## src/rtl/johnson_decoder.sv

```systemverilog
// Johnson-code receiver: decodes a WIDTH-bit Johnson sample to index/one-hot,
// flags illegal and out-of-sequence codes, tracks lock and a saturating error count.
module johnson_decoder #(
    parameter int WIDTH    = 4,
    parameter int LOCK_CNT = 2,
    localparam int NS      = 2 * WIDTH,
    localparam int IW      = $clog2(NS)
) (
    input  logic             Clock,
    input  logic             Reset,
    input  logic [WIDTH-1:0] Code_in,
    input  logic             Code_valid,
    output logic [IW-1:0]    State_out,
    output logic [NS-1:0]    Onehot_out,
    output logic             Valid_out,
    output logic             Illegal_out,
    output logic             Seq_err_out,
    output logic             Locked_out,
    output logic [7:0]       Err_count_out
);

    typedef enum logic {S_UNLOCKED = 1'b0, S_LOCKED = 1'b1} state_t;

    state_t          r_fsm, w_nxt_fsm;
    logic [IW-1:0]   r_prev_idx, w_nxt_prev_idx;
    logic            r_have_prev, w_nxt_have_prev;
    logic [3:0]      r_match_cnt, w_nxt_match_cnt;
    logic [IW-1:0]   r_state, w_nxt_state;
    logic [NS-1:0]   r_onehot, w_nxt_onehot;
    logic            r_valid, w_nxt_valid;
    logic            r_illegal, w_nxt_illegal;
    logic            r_seq_err, w_nxt_seq_err;
    logic [7:0]      r_err_count, w_nxt_err_count;

    logic            w_legal;
    logic [IW-1:0]   w_idx;
    logic [IW-1:0]   w_succ;
    logic            w_in_seq;
    logic [3:0]      w_match_inc;
    logic [7:0]      w_err_inc;

    // Index k < WIDTH+1 is k low ones; above that, (k-WIDTH) low zeros under ones.
    function automatic logic [WIDTH-1:0] code_of(input int k);
        if (k <= WIDTH)
            return WIDTH'((32'd1 << k) - 32'd1);
        else
            return ~WIDTH'((32'd1 << (k - WIDTH)) - 32'd1);
    endfunction

    always_comb begin
        w_legal = 1'b0;
        w_idx   = '0;
        for (int k = 0; k < NS; k++) begin
            if (Code_in == code_of(k)) begin
                w_legal = 1'b1;
                w_idx   = IW'(k);
            end
        end
    end

    assign w_succ      = (r_prev_idx == IW'(NS - 1)) ? '0 : r_prev_idx + IW'(1);
    assign w_in_seq    = (w_idx == w_succ);
    assign w_match_inc = r_match_cnt + 4'd1;
    assign w_err_inc   = (r_err_count == 8'hFF) ? r_err_count : r_err_count + 8'd1;

    always_comb begin
        w_nxt_fsm       = r_fsm;
        w_nxt_prev_idx  = r_prev_idx;
        w_nxt_have_prev = r_have_prev;
        w_nxt_match_cnt = r_match_cnt;
        w_nxt_state     = r_state;
        w_nxt_onehot    = r_onehot;
        w_nxt_valid     = 1'b0;
        w_nxt_illegal   = 1'b0;
        w_nxt_seq_err   = 1'b0;
        w_nxt_err_count = r_err_count;
        if (Code_valid) begin
            if (!w_legal) begin
                w_nxt_illegal   = 1'b1;
                w_nxt_err_count = w_err_inc;
                w_nxt_onehot    = '0;
                w_nxt_have_prev = 1'b0;
                w_nxt_match_cnt = '0;
                w_nxt_fsm       = S_UNLOCKED;
            end else begin
                w_nxt_valid     = 1'b1;
                w_nxt_state     = w_idx;
                w_nxt_onehot    = NS'(1) << w_idx;
                w_nxt_prev_idx  = w_idx;
                w_nxt_have_prev = 1'b1;
                if (r_fsm == S_UNLOCKED) begin
                    // A code with no history only seeds prev_idx.
                    if (r_have_prev && w_in_seq) begin
                        w_nxt_match_cnt = w_match_inc;
                        if (w_match_inc >= 4'(LOCK_CNT))
                            w_nxt_fsm = S_LOCKED;
                    end else begin
                        w_nxt_match_cnt = '0;
                    end
                end else if (!w_in_seq) begin
                    w_nxt_seq_err   = 1'b1;
                    w_nxt_err_count = w_err_inc;
                    w_nxt_match_cnt = '0;
                    w_nxt_fsm       = S_UNLOCKED;
                end
            end
        end
    end

    always_ff @(posedge Clock) begin
        if (Reset) begin
            r_fsm       <= S_UNLOCKED;
            r_prev_idx  <= '0;
            r_have_prev <= 1'b0;
            r_match_cnt <= '0;
            r_state     <= '0;
            r_onehot    <= '0;
            r_valid     <= 1'b0;
            r_illegal   <= 1'b0;
            r_seq_err   <= 1'b0;
            r_err_count <= '0;
        end else begin
            r_fsm       <= w_nxt_fsm;
            r_prev_idx  <= w_nxt_prev_idx;
            r_have_prev <= w_nxt_have_prev;
            r_match_cnt <= w_nxt_match_cnt;
            r_state     <= w_nxt_state;
            r_onehot    <= w_nxt_onehot;
            r_valid     <= w_nxt_valid;
            r_illegal   <= w_nxt_illegal;
            r_seq_err   <= w_nxt_seq_err;
            r_err_count <= w_nxt_err_count;
        end
    end

    assign State_out     = r_state;
    assign Onehot_out    = r_onehot;
    assign Valid_out     = r_valid;
    assign Illegal_out   = r_illegal;
    assign Seq_err_out   = r_seq_err;
    assign Locked_out    = (r_fsm == S_LOCKED);
    assign Err_count_out = r_err_count;

endmodule

```

## config.mk

```make
export PLATFORM = asap7
export DESIGN_NAME = johnson_decoder
export DESIGN_NICKNAME = d
export VERILOG_FILES = /design/src/rtl/johnson_decoder.sv
export SDC_FILE = /design/constraint.sdc
export NUM_CORES = 1
export LEC_CHECK = 0
export ABC_CLOCK_PERIOD_IN_PS = 290
export BUFFER_PORTS_ARGS = -buffer_cell BUFx4_ASAP7_75t_R
export CORE_ASPECT_RATIO = 0.9
export CORE_MARGIN = 0.75
export CORE_UTILIZATION = 29
export CORNER = BC
export CTS_CLUSTER_DIAMETER = 50
export DETAILED_ROUTE_END_ITERATION = 7
export GPL_TIMING_DRIVEN = 0
export MAX_ROUTING_LAYER = M5
export PLACE_DENSITY = 0.44
export SYNTH_ARGS = -nofsm -noshare
export SYNTH_HDL_FRONTEND = slang
export SYNTH_SLANG_ARGS = --single-unit
```

## constraint.sdc

```tcl
# times in ps, capacitances in fF
create_clock -name Clock -period 290 [get_ports Clock]
set_input_delay 58 -clock Clock [delete_from_list [all_inputs] [get_ports Clock]]
set_output_delay 58 -clock Clock [all_outputs]
set_load 1 [all_outputs]
```

Yosys cells after proc, flatten, opt, wreduce, memory -nomap -nowiden

Cells that the tools add are included.

Output and inout port bits: 23
Register bits: 28

Multiplexer cells: 33
Shift operators: 1
Bitwise gates (word level): 3
Equal/unequal tests: 13
Reductions and logical operators: 7
Add/sub/neg operators: 3
Order comparisons: 1

Operator list:

| operator                                                                             | number |
|---|---|
| 8-bit two-way mux                                                                    | 5 |
| 3-bit two-way mux                                                                    | 7 |
| 1-bit two-way mux                                                                    | 17 |
| 4-bit == test (second input constant)                                                | 4 |
| 4-bit two-way mux                                                                    | 4 |
| 8-bit by 1-bit adder with 8-bit output (second input constant)                       | 1 |
| 8-bit == test (second input constant)                                                | 1 |
| 1-bit by 3-bit left shift with 8-bit output (first input constant)                   | 1 |
| 4-bit by 1-bit adder with 4-bit output (second input constant)                       | 1 |
| 4-bit by 1-bit == test with 1-bit output (second input constant)                     | 1 |
| 4-bit by 2-bit == test with 1-bit output (second input constant)                     | 1 |
| 4-bit by 3-bit == test with 1-bit output (second input constant)                     | 1 |
| 4-bit by 2-bit greater-or-equal comparator with 1-bit output (second input constant) | 1 |
| 4-bit logical NOT                                                                    | 1 |
| 2-bit inequality test (second input constant)                                        | 2 |
| 2-bit AND reduction                                                                  | 2 |
| 4-bit OR reduction                                                                   | 1 |
| 3-bit by 1-bit adder with 3-bit output (second input constant)                       | 1 |
| 3-bit == test                                                                        | 1 |
| 3-bit == test (second input constant)                                                | 1 |
| 3-bit inequality test (second input constant)                                        | 1 |
| 1-bit inverter                                                                       | 3 |
| 3-bit AND reduction                                                                  | 1 |
| 2-bit OR reduction                                                                   | 1 |
| 1-bit logical AND                                                                    | 1 |

Longest topological paths before layout

Gate-level depths: netlist (run 1).

Depth after elaboration: 13
Depth in mapped cells: 9
Depth with buffers taken out: 7

Worst setup path before layout (run 1)

OpenSTA, ideal clock, no wires.

Path kind: input to register
Start: input port Code_in[2]
End: register r_match_cnt[2]
Buffers on the path: 2
Setup slack: 57.7 ps
Stages on the path: 9
Data arrival time: 217.2 ps
Cells stage by stage: BUFx6f > NOR2x1 > AO21x1 > AO21x2 > BUFx6f > NAND3x2 > OA31x2 > AND5x1 > OA21x2

Word-level cells in the longest chain between the ends: 13

Ends and longest elaborated chain:

| element                                  | RTL line | source |
|---|---|---|
| from (decl)                              | 11       | `input logic [WIDTH-1:0] Code_in,` |
| 4-bit by 1-bit == test with 1-bit output | 54       | `if (Code_in == code_of(k)) begin` |
| 1-bit two-way mux                        | 54       |  |
| 3-bit two-way mux (6 in series)          | 54       |  |
| 3-bit == test                            | 62       | `assign w_in_seq = (w_idx == w_succ);` |
| 1-bit logical AND                        | 93       | `if (r_have_prev && w_in_seq) begin` |
| 4-bit two-way mux                        | 93       |  |
| 4-bit two-way mux                        | 91       | `if (r_fsm == S_UNLOCKED) begin` |
| 4-bit two-way mux                        | 78       | `if (!w_legal) begin` |
| to (signal assigned)                     | 126      | `r_match_cnt <= w_nxt_match_cnt;` |
| to (decl)                                | 27       | `logic [3:0] r_match_cnt, w_nxt_match_cnt;` |

Several ways; a longest one is shown, not always the timed one.
A chain may end at the register's enable or synchronous reset.

==> implementation parameters, run 1 <==
Parameter                              Value

Finish
  Most frequent cells in the layout    36 x INVx1_ASAP7_75t_R, 29 x BUFx4_ASAP7_75t_R, 28 x DFFHQNx1_ASAP7_75t_R, 19 x NOR2x1_ASAP7_75t_R, 19 x OA21x2_ASAP7_75t_R
  Share of post-route cells with drive strength above 1    39.8%
  Non-filler cells in the finished layout    300
  Utilization after layout    35.8%
  Most common library cell in the layout ignoring fill and taps    INVx1_ASAP7_75t_R
  Area used by multi-input combinational logic    roughly 14 sq um
  Layout overhead on the synthesized area    19.9%
  Diode count    0
  Final Net Count    245
  FILL cells    about 430
  Storage cell area    8.16 sq um

Detailed routing
  M4 WL post-DR    22 um
  Starting DRT DRC Count    between 70 and 80
  WL/cell    about 1.7 um
  Amount of wire on M3 after detailed routing    232 um
  Overall via count from detail_route    1,844
  Wire length on M2    about 250 um
  Pre-Repair DR Iteration Count    3
  Antenna-violating nets left    0
  Detailed-route vias per instance    just over 6
  Wire length reported by the detailed router    roughly 520 um
  Number of design rule violations left after detail routing    0

Critical path
  Critical path launch point type    flop
  R2R depth    8
  Register-to-register setup slack    56 ps
  Category of the worst setup path capture point    flop
  Endpoint required time on the critical path    320 ps
  CP max stage cell    DFFHQNx1_ASAP7_75t_R
  Most prevalent standard cell on the critical path    OR3x1_ASAP7_75t_R
  Critical path start-end classification    flop to flop
  R2R Path Start    State_out[1]
  Reg-to-reg endpoint    Err_count_out[4]
  Critical path peak fanout    9
  Cell-by-cell trace of the critical path    NOR2x1, XNOR2x2, XNOR2x1, OR3x1, OR3x1, BUFx6f, NAND2x2, OA211x2
  Top cell family by delay on the critical path    simple AND/OR/NAND/NOR gates
  Critical path arrival    264 ps
  CP bufs+invs    1
  Delay of the slowest cell on the worst path    between 50 and 60 ps

Clock tree
  Hold buffer count at CTS    0
  Post CTS Setup Buffer Count    0
  Number of buffers inserted during clock tree synthesis    3
  CTS tree    done
  Clock transition at path regs    ~35 ps
  Later-pin clock latency in the skew report    slightly below 40 ps
  CTS Root Cell    BUFx2_ASAP7_75t_R
  Buffers from clock root to sink, at most    2
  Number of levels in the clock H-tree    1
  Count of cells resized by post-cts repair    0
  Sink count of the clock tree    28

Global route
  Global-route track usage on M4    1.65%
  Global-route usage over all layers    ~7.1%
  Via count of the first global-routing pass    roughly 1,700
  Largest net degree at the start of global routing    15
  Most crowded layer after global routing    M2
  M3 capacity usage during global routing    approximately a tenth
  Leftover overflow at the end of global routing    0
  Global-route wire length before repair    a little over 800 um
  Global routing M2 resource utilization    ~14%

Logic synthesis
  Post-synthesis sequential area ratio    between 30% and 40%
  Synth cell types    39
  Netlist Area Pre-Place    approximately 25 sq um
  Register bit count reported by yosys    28
  Nets in the synthesized netlist    211
  Mean post-synth cell area    around 0.12 sq um
  Post-Syn Instances    204
  Synthesis Warnings    1

Job
  Max-cap violations    0

Worst hold path
  Beginning of the worst hold path    Reset
  Cell depth of the worst min-delay path    3
  Worst hold-check path type    input pin to flop
  Endpoint of the worst hold-timing path    Illegal_out

Die
  Std-Cell Core Area    84.9 sq um
  Vertical extent of the die    10.4 um
  Die area    roughly 120 sq um
  Die X    ~11 um
  Top-level port count    30
  Num rows    32
  Effective utilization at floorplan    between 20% and 30%

Timing
  Slew @ Worst Pin    63.9 ps
  Worst rel slew slack    80.0%
  Number of slew-limit violations in the final report    0
  Unrepaired setup endpoints after global routing    no
  Fmax    ~4300 MHz
  Time the worst path needs with I/O delays and setup    roughly 230 ps
  Final worst-path cycle share    between 80 and 90%
  Setup TNS after final layout    0 ps
  Setup Skew    between 3 and 4 ps
  Number of setup violations in the final report    0
  Final hold violations    0

Pwr
  Static leakage    roughly 0.019 uW
  Maximum ir drop on the vdd rail    ~2400 uV
  Power per cell area    a little over 9000 nW/um^2

Placed design
  Port-buffer cells    29
  Placed wire-length estimate    roughly 390 um
  Cells after DPL    about 300
  Weighted congestion reported at the end of routability-driven placement    approximately 0.54

Status
  Result of the run    finished clean
-- cell type report --
type                    count  area share, %
multi-input cells         126           47.2
well taps                  64           6.13
repair buffers             29           9.73
clock buffers               3          0.719
plain buffers              11           3.64
inverters                  39           5.75
flip-flops and latches     28           26.8
-- routing by layer --
layer  up-vias  part of all wire, %
M4          19                  4.3
M2         995                   48
M7           -                    0
M6           0                    0
M5           0                  2.3
M3          64                   45
M1         766                    -
-- worst register-to-register path: cells and delay by family (launching register included) --
kind	cells	stage delay, ps
buffers and inverters	1	17
xor gates and xnor gates	2	47
DFF	1	57
and+or+nand+nor	4	82
AOI/OAI and AO/OA	1	22
-- logic make-up after synthesis --
family / count (synthesis) / share of synthesized area, %
compound gates: 47 / 23.2
xor+xnor: 4 / 2.64
buf+inv: 50 / 11.3
flops: 28 / 32.2
simple gates: 75 / 30.7
-- worst max path at each step --
stage	from	end	slack, ps	cells past startpoint
after global routing	State_out[1]	Err_count_out[4]	47	8
after CTS	State_out[0]	Err_count_out[5]	56	8
after detailed placement	Code_in[2]	r_match_cnt[2]	30	10
after floorplan	Code_in[2]	r_match_cnt[2]	58	9
after global placement	Code_in[2]	r_match_cnt[2]	31	10
final	State_out[1]	Err_count_out[4]	56	8
-- sequential cells by signal, summed over array words and instances, names as in the netlist --
| signal | count |
|---|---|
| Onehot_out | 8 |
| Illegal_out | 1 |
| Locked_out | 1 |
| Seq_err_out | 1 |
| r_match_cnt | 4 |
| r_have_prev | 1 |
| State_out | 3 |
| Valid_out | 1 |
| Err_count_out | 8 |
-- report_power, final --
group | leakage (uW) | total, uW | internal [uW] | switching, uW
Sequential | 0.00460 | 154 | 150 | 4.15
Combinational | 0.0146 | 69.4 | 32.3 | 37.1
Clock | 0.000130 | 57.8 | 14.3 | 43.4
Total | 0.0193 | 281 | 196 | 84.7
-- synthesized netlist by cell type --
cell type             instances  area [sq um]
OR2x2_ASAP7_75t_R             3         0.262
AND2x2_ASAP7_75t_R            2         0.175
NOR3x2_ASAP7_75t_R            1         0.292
XNOR2x1_ASAP7_75t_R           1         0.175
INVx1_ASAP7_75t_R            36          1.57
XOR2x2_ASAP7_75t_R            1         0.160
OR4x1_ASAP7_75t_R             3         0.306
OR5x1_ASAP7_75t_R             5         0.583
OR3x1_ASAP7_75t_R             7         0.612
AND5x1_ASAP7_75t_R            5         0.583
XNOR2x2_ASAP7_75t_R           1         0.160
AND2x4_ASAP7_75t_R            3         0.437
AND4x2_ASAP7_75t_R            2         0.233
BUFx3_ASAP7_75t_R             1        0.0875
AOI221x1_ASAP7_75t_R          1         0.204
OR3x2_ASAP7_75t_R             2         0.204
AO21x2_ASAP7_75t_R            1         0.102
AND4x1_ASAP7_75t_R            7         0.714
BUFx2_ASAP7_75t_R             6         0.437
XOR2x1_ASAP7_75t_R            1         0.175
NAND2x1_ASAP7_75t_R           3         0.262
OAI21x1_ASAP7_75t_R           4         0.467
OA31x2_ASAP7_75t_R            2         0.437
NOR3x1_ASAP7_75t_R            1         0.160
AO31x2_ASAP7_75t_R            4         0.933
NAND2x2_ASAP7_75t_R           1         0.146
INVx2_ASAP7_75t_R             3         0.175
AOI21x1_ASAP7_75t_R           1         0.117
OA21x2_ASAP7_75t_R           19          1.94
NAND3x2_ASAP7_75t_R           1         0.292
AND3x1_ASAP7_75t_R           10         0.875
AO32x1_ASAP7_75t_R            3         0.350
AO221x1_ASAP7_75t_R           1         0.146
AO21x1_ASAP7_75t_R            5         0.437
BUFx6f_ASAP7_75t_R            4         0.583
AOI211x1_ASAP7_75t_R          1         0.175
OA211x2_ASAP7_75t_R           5         0.583
NOR2x1_ASAP7_75t_R           19          1.66
DFFHQNx1_ASAP7_75t_R         28          8.16
-- metrics by stage --
step / instance area (sq um) / setup WS [ps] / hold WS, ps / total power (uW)
after global placement: 30.2 / 30.9 / 39.3 / 230
after detailed placement: 30.2 / 29.7 / 39.7 / 229
after global routing: 30.4 / 46.7 / 37.8 / 290
after CTS: 30.4 / 55.8 / 38.0 / 285
after floorplan: 25.4 / 57.7 / 37.2 / 212
final: 30.4 / 56.2 / 38.2 / 281
Power figures use the tool's default switching activity.
==> run 2: changes to the inputs <==
- ABC_CLOCK_PERIOD_IN_PS: 290 -> 220
- clock period: 290 -> 220 ps (I/O delays scaled with it)
==> implementation parameters, run 2 (synthesized netlist as in run 1, its figures left out) <==
Parameter                              Value

Clock tree
  Number of buffers inserted during clock tree synthesis    3 (unchanged)
  CTS Root Cell    BUFx2_ASAP7_75t_R
  Buffers from clock root to sink, at most    2 (unchanged)
  Number of levels in the clock H-tree    1 (unchanged)
  Sink count of the clock tree    28 (unchanged)
  Clock transition at path regs    38 ps (+3 ps)
  CTS tree    done
  Later-pin clock latency in the skew report    40 ps (+2 ps)

Finish
  Share of post-route cells with drive strength above 1    45.6% (+5.8 points)
  Layout overhead on the synthesized area    26.2%
  Final Net Count    258 (+5.3%)
  Most frequent cells in the layout    36 x INVx1_ASAP7_75t_R, 29 x BUFx4_ASAP7_75t_R, 25 x DFFHQNx1_ASAP7_75t_R, 19 x OA21x2_ASAP7_75t_R, 18 x NOR2x1_ASAP7_75t_R
  Most common library cell in the layout ignoring fill and taps    INVx1_ASAP7_75t_R
  Non-filler cells in the finished layout    314 (+4.7%)
  Diode count    0 (unchanged)

Timing
  Final hold violations    0 (unchanged)
  Worst rel slew slack    81.0% (+0.94 points)
  Unrepaired setup endpoints after global routing    yes
  Slew @ Worst Pin    60.9 ps (-3.00 ps)
  Setup Skew    4.03 ps (+0.250 ps)
  Time the worst path needs with I/O delays and setup    229 ps (-4.38 ps)
  Final worst-path cycle share    104% (+24 points)
  Tightest hold margin    24.2 ps (-14.0 ps)
  Fmax    4360 MHz (+1.9%)
  Number of slew-limit violations in the final report    0 (unchanged)
  Setup WS post-layout    -9.39 ps (-65.6 ps)
  Number of setup violations in the final report    12 (+12)

Pwr
  Power Total    392 uW (+39%)
  Static leakage    0.0210 uW (+8.8%)
  Maximum ir drop on the vdd rail    2940 uV (+24%)
  Power per cell area    12,200 nW/um^2 (+32%)

Die
  Num rows    32 (unchanged)
  Vertical extent of the die    10.4 um (unchanged)
  Die area    118 sq um (unchanged)
  Std-Cell Core Area    84.9 sq um (unchanged)
  Effective utilization at floorplan    29.9% (unchanged)
  Die X    11.4 um (unchanged)
  Top-level port count    30 (unchanged)

Job
  Max-cap violations    0 (unchanged)

Critical path
  Category of the worst setup path capture point    flop
  Critical path launch point type    flop
  Critical path arrival    263 ps (about the same)
  R2R Path Start    State_out[1]
  Critical path origin    State_out[1]
  Endpoint required time on the critical path    254 ps (-66 ps)
  Critical path start-end classification    flop to flop
  Critical path peak fanout    6 (-3)
  R2R depth    8 (unchanged)

Detailed routing
  Antenna-violating nets left    0 (unchanged)
  Wire length on M2    249 um (unchanged)
  Amount of wire on M3 after detailed routing    247 um (+6.5%)
  Wire length reported by the detailed router    534 um (+3.5%)
  M4 WL post-DR    24 um (+9.1%)
  Pre-Repair DR Iteration Count    2 (-1)
  Number of design rule violations left after detail routing    0 (unchanged)
  Uppermost layer routed    M5
  Starting DRT DRC Count    29 (-61%)
  Detailed-route vias per instance    6.11 (-0.62%)
  WL/cell    1.70 um (-1.1%)
  Overall via count from detail_route    1,918 (+4.0%)

Status
  Violated checks    setup timing
  Result of the run    finished with violations

Placed design
  Weighted congestion reported at the end of routability-driven placement    0.554 (+3.3%)
  Placement-stage worst setup slack    -25.4 ps (-55.2 ps)
  Cells after DPL    297 (unchanged)
  Placed wire-length estimate    389 um (+0.41%)
  Port-buffer cells    29 (unchanged)

Worst hold path
  Worst hold-check path type    input pin to flop
  Cell depth of the worst min-delay path    3 (unchanged)
  Beginning of the worst hold path    Reset

Global route
  Largest net degree at the start of global routing    17 (+2)
  Leftover overflow at the end of global routing    0 (unchanged)
  Via count of the first global-routing pass    1,792 (+3.3%)
  Global-route wire length before repair    858 um (+4.5%)
  Global-route usage over all layers    7.38% (+0.29 points)
## run 2: critical path, stage by stage, from the launching register on
cell	delay, ps
DFFHQNx2_ASAP7_75t_R	58
AND2x2_ASAP7_75t_R	20
AO32x1_ASAP7_75t_R	22
OA31x2_ASAP7_75t_R	19
OR3x1_ASAP7_75t_R	23
OR3x1_ASAP7_75t_R	26
BUFx6f_ASAP7_75t_R	18
NAND2x2_ASAP7_75t_R	11
OA211x2_ASAP7_75t_R	22
## run 2: stage by stage
stage	util [%]	cell area (sq um)	TNS, ps
after floorplan	-	25.4	0
after global placement	35.6	30.2	-226
after detailed placement	35.6	30.2	-216
after CTS	36.6	31.1	-43.8
after global routing	37.7	32.0	-161
final	37.7	32.0	-69.3
## run 2: area by class of cell
cell class	instances	area, sq um
well taps	64	1.87
repair buffers	42	4.10
inverters	39	1.76
fillers	458	52.9
plain buffers	11	1.11
multi-input cells	126	14.7
clock buffers	3	0.219
clock inverters	1	0.0729
flip-flops and latches	28	8.21
## run 2: worst paths after layout
| path | endpoint | slack [ps] |
|---|---|---|
| worst max-delay path | Err_count_out[5] | -9 |
| worst min-delay path | Illegal_out | 24 |
| worst max register to register | Err_count_out[5] | -9 |
| worst min register to register | Err_count_out[7] | 41 |
## run 2: report_power, final
part / internal [uW] / switching [uW] / leakage, uW / total (uW)
sequential: 198 / 5.23 / 0.00473 / 203
clock: 21.7 / 63.3 / 0.000179 / 85.1
combinational: 50.9 / 52.4 / 0.0161 / 103
## run 2: timing repair
item	in CTS	in global routing
setup buffers	6	6
hold buffers	0	0
endpoints found under the setup margin	8	10
pin swaps	3	8
resized for setup	2	6
cloned	0	1
## run 2: routing by layer
metal | track usage [%] | vias up
M7 | - | -
M5 | 1.47 | 0
M2 | 14.6 | 1040
M6 | - | 0
M3 | 10.2 | 66
M4 | 1.51 | 19
M1 | - | 793
==> run 3: changes to the inputs <==
- ABC_AREA: not set -> 1
- PLACE_DENSITY: 0.44 -> 0.45
==> implementation parameters, run 3 <==
Parameter                              Value

Detailed routing
  Wire length on M2    227 um (-8.8%)
  Starting DRT DRC Count    6 (-79%)
  Wire length reported by the detailed router    488 um (-8.6%)
  Detailed-route vias per instance    5.45 (-11%)
  Number of design rule violations left after detail routing    0 (unchanged)
  Overall via count from detail_route    1,756 (-8.4%)
  WL/cell    1.52 um (-11%)
  Amount of wire on M3 after detailed routing    227 um (-8.1%)
  Antenna-violating nets left    0 (unchanged)
  Pre-Repair DR Iteration Count    2 (unchanged)
  M4 WL post-DR    21 um (-13%)

Logic synthesis
  Top cell type by total area after synthesis    DFFHQNx1_ASAP7_75t_R
  Most common library cells after synthesis    38 x INVx1_ASAP7_75t_R, 29 x NAND2x1_ASAP7_75t_R, 28 x DFFHQNx1_ASAP7_75t_R, 16 x NOR2x1_ASAP7_75t_R, 15 x AOI21x1_ASAP7_75t_R
  Synthesis Warnings    1 (unchanged)
  Biggest area contributors in the synthesized netlist    DFFHQNx1_ASAP7_75t_R 30%, NAND2x1_ASAP7_75t_R 9.3%, AOI21x1_ASAP7_75t_R 6.4%
  Register bit count reported by yosys    28 (unchanged)
  Netlist Area Pre-Place    27.3 sq um (+7.7%)
  Post-Syn Instances    221 (+8.3%)
  Mean post-synth cell area    0.124 sq um (-0.59%)
  Leading register cell type out of synthesis    DFFHQNx1_ASAP7_75t_R
  Area share of the largest cell type after synthesis    29.9% (-2.3 points)
  Synth cell types    32 (-18%)
  Share of flip-flops with an asynchronous set or reset    0% (unchanged)
  Post-synthesis sequential area ratio    29.9% (-2.3 points)
  Leading cell type by number of instances after synthesis    INVx1_ASAP7_75t_R
  Nets in the synthesized netlist    228 (+8.1%)

Timing
  Worst rel slew slack    84.4% (+3.4 points)
  Final worst-path cycle share    97.2% (-7.0 points)
  Tightest hold margin    10.6 ps (-13.6 ps)
  Unrepaired setup endpoints after global routing    yes
  Number of setup violations in the final report    0 (-12)
  Slew @ Worst Pin    50.0 ps (-10.9 ps)
  Final hold violations    0 (unchanged)
  Number of slew-limit violations in the final report    0 (unchanged)
  Time the worst path needs with I/O delays and setup    214 ps (-15.5 ps)
  Setup Skew    3.98 ps (-0.0505 ps)
  Fmax    4670 MHz (+7.2%)

Pwr
  Power share of the sequential group    49.3% (-2.6 points)
  Combinational share of power    28.8% (+2.4 points)
  Static leakage    0.0213 uW (+1.4%)
  Power per cell area    12,400 nW/um^2 (+1.2%)
  Maximum ir drop on the vdd rail    2830 uV (-3.7%)
  Net Sw Frac    33.5% (+2.6 points)
  Clock share of power    21.8% (about the same)
  Switching power    137 uW (+14%)
  Internal Dissipation    273 uW (+0.93%)

Worst hold path
  Worst hold-check path type    input pin to flop

Die
  Die area    126 sq um (+6.6%)
  Std-Cell Core Area    90.9 sq um (+7.1%)
  Num rows    33 (+3.1%)
  Top-level port count    30 (unchanged)
  Die X    11.7 um (+3.3%)
  Vertical extent of the die    10.7 um (+3.2%)
  Effective utilization at floorplan    30.1% (+0.17 points)

Clock tree
  Number of buffers inserted during clock tree synthesis    3 (unchanged)
  Clock transition at path regs    40 ps (+3 ps)
  Sink count of the clock tree    28 (unchanged)
  Number of levels in the clock H-tree    1 (unchanged)
  CTS tree    done
  Buffers from clock root to sink, at most    2 (unchanged)
  Later-pin clock latency in the skew report    41 ps (about the same)
  CTS Root Cell    BUFx2_ASAP7_75t_R
  Hold buffer count at CTS    0 (unchanged)

Placed design
  Port-buffer cells    25 (-14%)
  Placed wire-length estimate    373 um (-4.3%)
  Weighted congestion reported at the end of routability-driven placement    0.554 (about the same)
  Total cell area at the placement stage    32.2 sq um (+6.7%)

Finish
  Share of post-route cells with drive strength above 1    36.3% (-9.3 points)
  Final Net Count    264 (+2.3%)
  Most frequent cells in the layout    37 x INVx1_ASAP7_75t_R, 28 x DFFHQNx1_ASAP7_75t_R, 28 x NAND2x1_ASAP7_75t_R, 25 x BUFx4_ASAP7_75t_R
  FILL cells    480 (+4.8%)
  Utilization after layout    36.5% (-1.2 points)
  Post-route cell area    33.2 sq um (+3.6%)
  Most common library cell in the layout ignoring fill and taps    INVx1_ASAP7_75t_R
  Layout overhead on the synthesized area    21.4%
  Diode count    0 (unchanged)

Global route
  Largest net degree at the start of global routing    17 (unchanged)
  Leftover overflow at the end of global routing    0 (unchanged)
  Global-route wire length before repair    799 um (-6.9%)
  Via count of the first global-routing pass    1,741 (-2.8%)
  Global-route usage over all layers    6.54% (-0.84 points)

Status
  Result of the run    finished clean

Job
  Max-cap violations    0 (unchanged)

Critical path
  Critical path launch point type    flop
  Category of the worst setup path capture point    flop
  Critical path start-end classification    flop to flop
  Critical path peak fanout    4 (-2)
  Critical path arrival    243 ps (-20 ps)
  Endpoint required time on the critical path    249 ps (-4 ps)
[run 3: final timing paths]
check	start	to	slack, ps	cells after the start
worst max-delay path	State_out[1]	Err_count_out[6]	6	11
worst min-delay path	Reset	State_out[1]	11	2
worst max register to register	State_out[1]	Err_count_out[6]	6	11
worst min register to register	Err_count_out[2]	Err_count_out[2]	50	3
[run 3: per-stage QoR]
step | std cells | power [uW] | worst slack, ps | TNS (ps)
after global placement | 312 | 319 | -30.0 | -204
after CTS | 320 | 411 | 2.82 | 0
after global routing | 322 | 424 | -0.171 | -0.171
after detailed placement | 312 | 319 | -28.8 | -193
after floorplan | 221 | 299 | -7.70 | -19.8
final | 322 | 410 | 6.07 | 0
[run 3: timing repair]
| action | in CTS | in global routing |
|---|---|---|
| cloned | 0 | 0 |
| endpoints found under the setup margin | 8 | 10 |
| resized for setup | 2 | 0 |
| setup buffers | 4 | 2 |
| pin swaps | 4 | 0 |
| endpoints found under the hold margin | 0 | 0 |
[run 3: routing by layer]
metal	part of all wire, %	global-route usage, %	up-vias
M1	-	-	753
M2	47	12.0	941
M3	47	9.80	47
M4	4.3	1.22	15
M5	2.5	1.36	0
M6	0	-	0
M7	0	-	-
[run 3: cell type report]
type / count / area (sq um) / area share [%]
Clock buffer: 3 / 0.219 / 0.659
Timing Repair Buffer: 31 / 3.19 / 9.62
Multi-Input combinational cell: 139 / 16.0 / 48.0
Buffer: 10 / 1.50 / 4.52
Sequential cell: 28 / 8.16 / 24.6
Clock inverter: 1 / 0.0729 / 0.220
Tap cell: 66 / 1.92 / 5.80
Inverter: 44 / 2.17 / 6.54
[run 3: critical path: stages (launching register included)]
cell	delay, ps
DFFHQNx1_ASAP7_75t_R	43
BUFx3_ASAP7_75t_R	16
NOR2x1_ASAP7_75t_R	8
XOR2x2_ASAP7_75t_R	26
XOR2x1_ASAP7_75t_R	16
NOR2x1_ASAP7_75t_R	17
INVx2_ASAP7_75t_R	12
NOR2x2_ASAP7_75t_R	11
AOI21x1_ASAP7_75t_R	14
BUFx3_ASAP7_75t_R	19
NAND2x1_ASAP7_75t_R	8
AOI21x1_ASAP7_75t_R	8
[run 3: power by group through the flow]
| stage | combinational (uW) | sequential [uW] | clock [uW] |
|---|---|---|---|
| global placement | 110 | 210 | 0 |
| CTS | 117 | 202 | 90.9 |
| finish | 118 | 202 | 89.6 |
| detailed placement | 110 | 210 | 0 |
| global route | 124 | 203 | 96.5 |
| floorplan | 90.2 | 209 | 0 |
[run 3: cell families after synthesis]
kind of cell,count (synthesis),synth area share (%)
and+or+nand+nor,80,31.7
AOI/OAI and AO/OA,48,19.7
buffers and inverters,54,12.2
xor gates and xnor gates,11,6.51
DFF,28,29.9
